**config.mk**
```make
export PLATFORM = ihp-sg13g2
export DESIGN_NAME = i_cache_fill
export DESIGN_NICKNAME = d
export VERILOG_FILES = /design/src/rtl/i_cache_fill.sv
export SDC_FILE = /design/constraint.sdc
export NUM_CORES = 2
export LEC_CHECK = 0
export CAP_MARGIN = 20
export CORE_UTILIZATION = 40
export CTS_CLUSTER_SIZE = 7
export DETAILED_ROUTE_END_ITERATION = 10
export DONT_BUFFER_PORTS = 1
export GPL_TIMING_DRIVEN = 0
export PLACE_DENSITY_LB_ADDON = 0.25
export REMOVE_ABC_BUFFERS = 1
export SYNTH_ARGS = -nofsm -noshare
export SYNTH_HDL_FRONTEND = slang
export SYNTH_MEMORY_MAX_BITS = 65536
export SYNTH_SLANG_ARGS = --single-unit
```
**constraint.sdc**
```tcl
create_clock -name clk -period 3.59 [get_ports clk]
set_clock_uncertainty 0.15 [all_clocks]
set_input_delay 0.718 -clock clk [delete_from_list [all_inputs] [get_ports clk]]
set_output_delay 0.718 -clock clk [all_outputs]
set_load 0.01 [all_outputs]
```
**src/rtl/i_cache_fill.sv**
```systemverilog
// Direct-mapped instruction cache with whole-block refill over a per-word req/ack handshake.
// Hits are served combinationally in IDLE; a miss stalls fetch until the latched block is refilled.
module i_cache_fill #(
  parameter int ADDR_W    = 16,
  parameter int DATA_W    = 16,
  parameter int NUM_BLKS  = 32,
  parameter int BLK_WORDS = 8,
  parameter int CNT_W     = 16
) (
  input  logic              clk,
  input  logic              rst,
  input  logic              cpu_rd,
  input  logic [ADDR_W-1:0] cpu_addr,
  output logic [DATA_W-1:0] cpu_data,
  output logic              cpu_stall,
  input  logic              flush,
  output logic              mem_req,
  output logic [ADDR_W-1:0] mem_addr,
  input  logic              mem_ack,
  input  logic [DATA_W-1:0] mem_data,
  output logic [CNT_W-1:0]  hit_cnt,
  output logic [CNT_W-1:0]  miss_cnt
);

  localparam int IDX_W = $clog2(NUM_BLKS);
  localparam int OFF_W = $clog2(BLK_WORDS);
  localparam int TAG_W = ADDR_W - IDX_W - OFF_W;

  localparam logic [0:0] IDLE = 1'b0;
  localparam logic [0:0] FILL = 1'b1;

  logic [0:0]          state;
  logic [NUM_BLKS-1:0] valid;
  logic [TAG_W-1:0]    tag_arr  [NUM_BLKS];
  logic [DATA_W-1:0]   data_arr [NUM_BLKS*BLK_WORDS];
  logic [TAG_W-1:0]    lat_tag;
  logic [IDX_W-1:0]    lat_idx;
  logic [OFF_W-1:0]    fill_cnt;

  logic [OFF_W-1:0] cpu_off;
  logic [IDX_W-1:0] cpu_idx;
  logic [TAG_W-1:0] cpu_tag;
  logic             hit;
  logic             hit_ev;
  logic             miss_start;
  logic             word_ack;
  logic             last_ack;

  assign cpu_off = cpu_addr[OFF_W-1:0];
  assign cpu_idx = cpu_addr[OFF_W +: IDX_W];
  assign cpu_tag = cpu_addr[ADDR_W-1 -: TAG_W];

  assign hit        = (state == IDLE) && valid[cpu_idx] && (tag_arr[cpu_idx] == cpu_tag);
  assign hit_ev     = cpu_rd && hit;
  // A miss coinciding with flush does not start a fill; the retried fetch misses next cycle.
  assign miss_start = (state == IDLE) && cpu_rd && !hit && !flush;
  assign word_ack   = (state == FILL) && mem_ack;
  assign last_ack   = word_ack && (fill_cnt == OFF_W'(BLK_WORDS - 1));

  assign cpu_data  = data_arr[{cpu_idx, cpu_off}];
  // Gated with rst so the stall drops the moment reset is asserted, even with cpu_rd held.
  assign cpu_stall = !rst && ((state == FILL) || (cpu_rd && !hit));
  assign mem_req   = (state == FILL);
  assign mem_addr  = {lat_tag, lat_idx, fill_cnt};

  always_ff @(posedge clk or posedge rst) begin
    if (rst) begin
      state    <= IDLE;
      valid    <= '0;
      lat_tag  <= '0;
      lat_idx  <= '0;
      fill_cnt <= '0;
      hit_cnt  <= '0;
      miss_cnt <= '0;
    end else begin
      if (hit_ev && (hit_cnt != '1))
        hit_cnt <= hit_cnt + CNT_W'(1);
      if (miss_start && (miss_cnt != '1))
        miss_cnt <= miss_cnt + CNT_W'(1);

      case (state)
        IDLE: begin
          if (miss_start) begin
            state    <= FILL;
            lat_tag  <= cpu_tag;
            lat_idx  <= cpu_idx;
            fill_cnt <= '0;
          end
        end
        FILL: begin
          if (flush) begin
            state    <= IDLE;
            fill_cnt <= '0;
          end else if (mem_ack) begin
            fill_cnt <= fill_cnt + OFF_W'(1);
            if (last_ack) begin
              state          <= IDLE;
              valid[lat_idx] <= 1'b1;
            end
          end
        end
        default: state <= IDLE;
      endcase

      // Flush overrides any valid bit set by a final ack in the same cycle.
      if (flush)
        valid <= '0;
    end
  end

  // Words written before an aborted fill are kept; the block's valid bit guards them.
  always_ff @(posedge clk) begin
    if (word_ack)
      data_arr[{lat_idx, fill_cnt}] <= mem_data;
    if (last_ack)
      tag_arr[lat_idx] <= lat_tag;
  end

endmodule

```
==> results.cfg <==
[outcome]
status = finished with violations
violations = fanout limit, setup timing

[floorplan]
die_h_um = 998.9
core_um2 = 924900
die_x_um = 998.9
num_rows = 254
ios = 103
initial_core_util = 0.4018
taps = 0
dieArea_um2 = 997800

[setup_path]
crit_top_cell = buf_8
path_cells = buf_16, buf_8, buf_8, buf_8, buf_16, buf_8, buf_8, buf_8, mux4_1, nor2b_1, a21oi_1, mux4_1, o21ai_1, mux4_1
cp_top_family = multiplexers
cp_slowest_cell = o21ai_1
max_stage_delay_ps = 730
rr_worst_depth = 10
rrSetupSlack_ps = -620
critPathCaptureType = primary output
worstSetupStartpointType = input port
required_ps = 2720
reg2reg_from = mem_req
regToRegEndpoint = data_arr[179][4]
crit_arrival_ps = 3440
crit_type = input port to primary output
worstPathMaxFanout = 43
cp.depth = 14
cp.buffers_inverters = 8

[synthesis]
synth_top_area_share = 0.5843
ys_seq_area_frac = 0.5843
yosysMostFrequentCell = mux2_1
synth_commonest_cells = mux2_1, dfrbpq_1, mux4_1
ys_types = 35
ys_seq_elements = 4433
synth_warnings = 1
synth_top_cell_by_area = dfrbpq_1
synth.area.top_cells = dfrbpq_1, mux2_1, mux4_1
synth_cells = 12650
synthesis.area_um2 = 371600
synth_top_flop_cell = dfrbpq_1
syn_area_per_cell_um2 = 29.37

[grt]
overflow = 0
grtUsageTotal = 0.1097
grt_max_degree = 257
antenna_found_initial = 55
grt_pass1_vias = 121100
grt_pass1_wl_um = 1188000

[hold_path]
whs_endpoint = valid[30]
hold_class = register to register
hp-start = valid[30]
worstHoldPathCells = 2

[sta]
worst_slack_ps = -719.6
setup_tns_ps = -100750
hold_violations = 0
post-route-min-period_ps = 4310
finalCritPeriodShare = 1.200
report.final.slew_viol_count = 0
tightest_slew_ps = 1055
setup_viol = 576
maxSlewHeadroom = 0.5792
drv_fanout = 16
rsz0062_at_grt = yes
timing.fmax_mhz = 232.0

[power_and_ir_drop]
ir_drop_uv = 6764
total_power_mw = 128.9
power.density_nw_per_um2 = 287.0
p_leak_nw = 33180

[layout]
area_growth_pct = 20.81
instances_no_fill = 18210
nNetsFinal = 18130
layout-drive-gt1-share = 0.08099
final_util = 0.4854
stdcell_area_um2 = 449000

[clock_network]
numCtsBuffers = 831
cts-root-buf = buf_16
clkTransAtPathRegs_ps = 20
ctsHtreeMaxLevel = 7
insertion_delay_ps = 580
clock_sinks = 4433
cts_max_path_buffers = 5
cts_tree = done

[placed_design]
hpwl_um = 526900
gp_congestion = 0.4381
place_area_um2 = 395100
port_buffers = 0
dp.cells = 16210

[detailed_routing]
antenna_left = 0
vias = 117600
drt_pass1_iterations = 5
post_drt_wl_per_cell_um = 52.17
drc = 0
viasPerCell = 6.462
dr.first_iter.drc_count = 7001
finalWirelength_um = 949900

[flow_run]
max-cap-violations = 0
==> cell type report <==
cell class | count | area [um2]
fill | 47990 | 476000
timing repair buffer | 1798 | 20780
tie | 4352 | 31590
antenna | 107 | 582.4
sequential | 4433 | 217200
clock buffer | 838 | 38010
multi-input combinational | 6667 | 140700
inverter | 12 | 107.1
==> worst max path at each step <==
stage / from / to
global route: cpu_addr[0] / cpu_data[13]
detailed placement: cpu_addr[2] / cpu_data[7]
CTS: cpu_addr[5] / cpu_stall
floorplan: cpu_addr[6] / cpu_stall
global placement: cpu_addr[2] / cpu_data[7]
finish: cpu_addr[2] / cpu_data[5]
==> routing by layer <==
layer   wire length, um  up-vias  GRT usage  share of wire
Metal1                -    58500          -              -
Metal2           460600    56920     0.2433           0.48
Metal3           457300     2136     0.1947           0.48
Metal4            30070       90   0.003696          0.032
Metal5             1841        -  0.0001679         0.0019
==> tightest hold or removal path: cells and delay by family (launching register included) <==
| kind | cells | cell delay [ps] |
|---|---|---|
| flip-flops | 1 | 180 |
| AND/OR/NAND/NOR | 2 | 90 |
==> cell families (layout without fill, tap and decap cells) <==
logic type | count (synthesis) | after routing | share of synthesized area
buffers and inverters | 1552 | 2648 | 0.03792
and+or+nand+nor | 633 | 633 | 0.01374
xor gates and xnor gates | 37 | 37 | 0.001445
other | 1 | 4459 | 0.00001953
AOI/OAI and AO/OA | 147 | 147 | 0.003724
DFF | 4433 | 4433 | 0.5843
muxes | 5850 | 5850 | 0.3588
==> layout by cell type, fill, tap and decap left out, types with 26 or more instances in the layout <==
master / count
a21oi_1: 42
a21oi_2: 26
and2_1: 33
antennanp: 107
buf_1: 1245
buf_16: 937
buf_2: 169
buf_4: 92
buf_8: 170
dfrbpq_1: 4432
mux2_1: 4475
mux4_1: 1363
nand2_1: 217
nand2b_1: 33
nor2_1: 172
nor2b_1: 49
o21ai_1: 63
tiehi: 4352
==> flip-flops by register name, summed over array words and instances (netlist names) <==
register and flops:
hit_cnt 16, miss_cnt 16, mem_req 1, fill_cnt 3
lat_tag 8, lat_idx 5, valid 32, tag_arr 256
data_arr 4096
==> where the power goes <==
group	total (mW)	switching [mW]	internal (mW)
Sequential	71.2	0.925	70.3
Combinational	7.17	3.34	3.82
Clock	50.4	16.5	33.9
Total	129	20.7	108
==> through the flow <==
| step | hold slack [ps] | setup WS [ps] |
|---|---|---|
| floorplan | 129.8 | -375.5 |
| global placement | 144.0 | -8735 |
| detailed placement | 143.7 | -4383 |
| CTS | 2.400 | -1483 |
| global route | 8.139 | -1670 |
| finish | 153.4 | -719.6 |
==> timing repair <==
item / CTS / global route
pin swaps: 19 / 18
endpoints found under the setup margin: 1648 / 2229
cloned: 56 / 2
setup buffers: 77 / 60
hold buffers: 19 / 4
hold endpoints to repair: 100 / 33
gates resized for setup: 172 / 737
No activity file was read; power rests on OpenSTA's default activity.
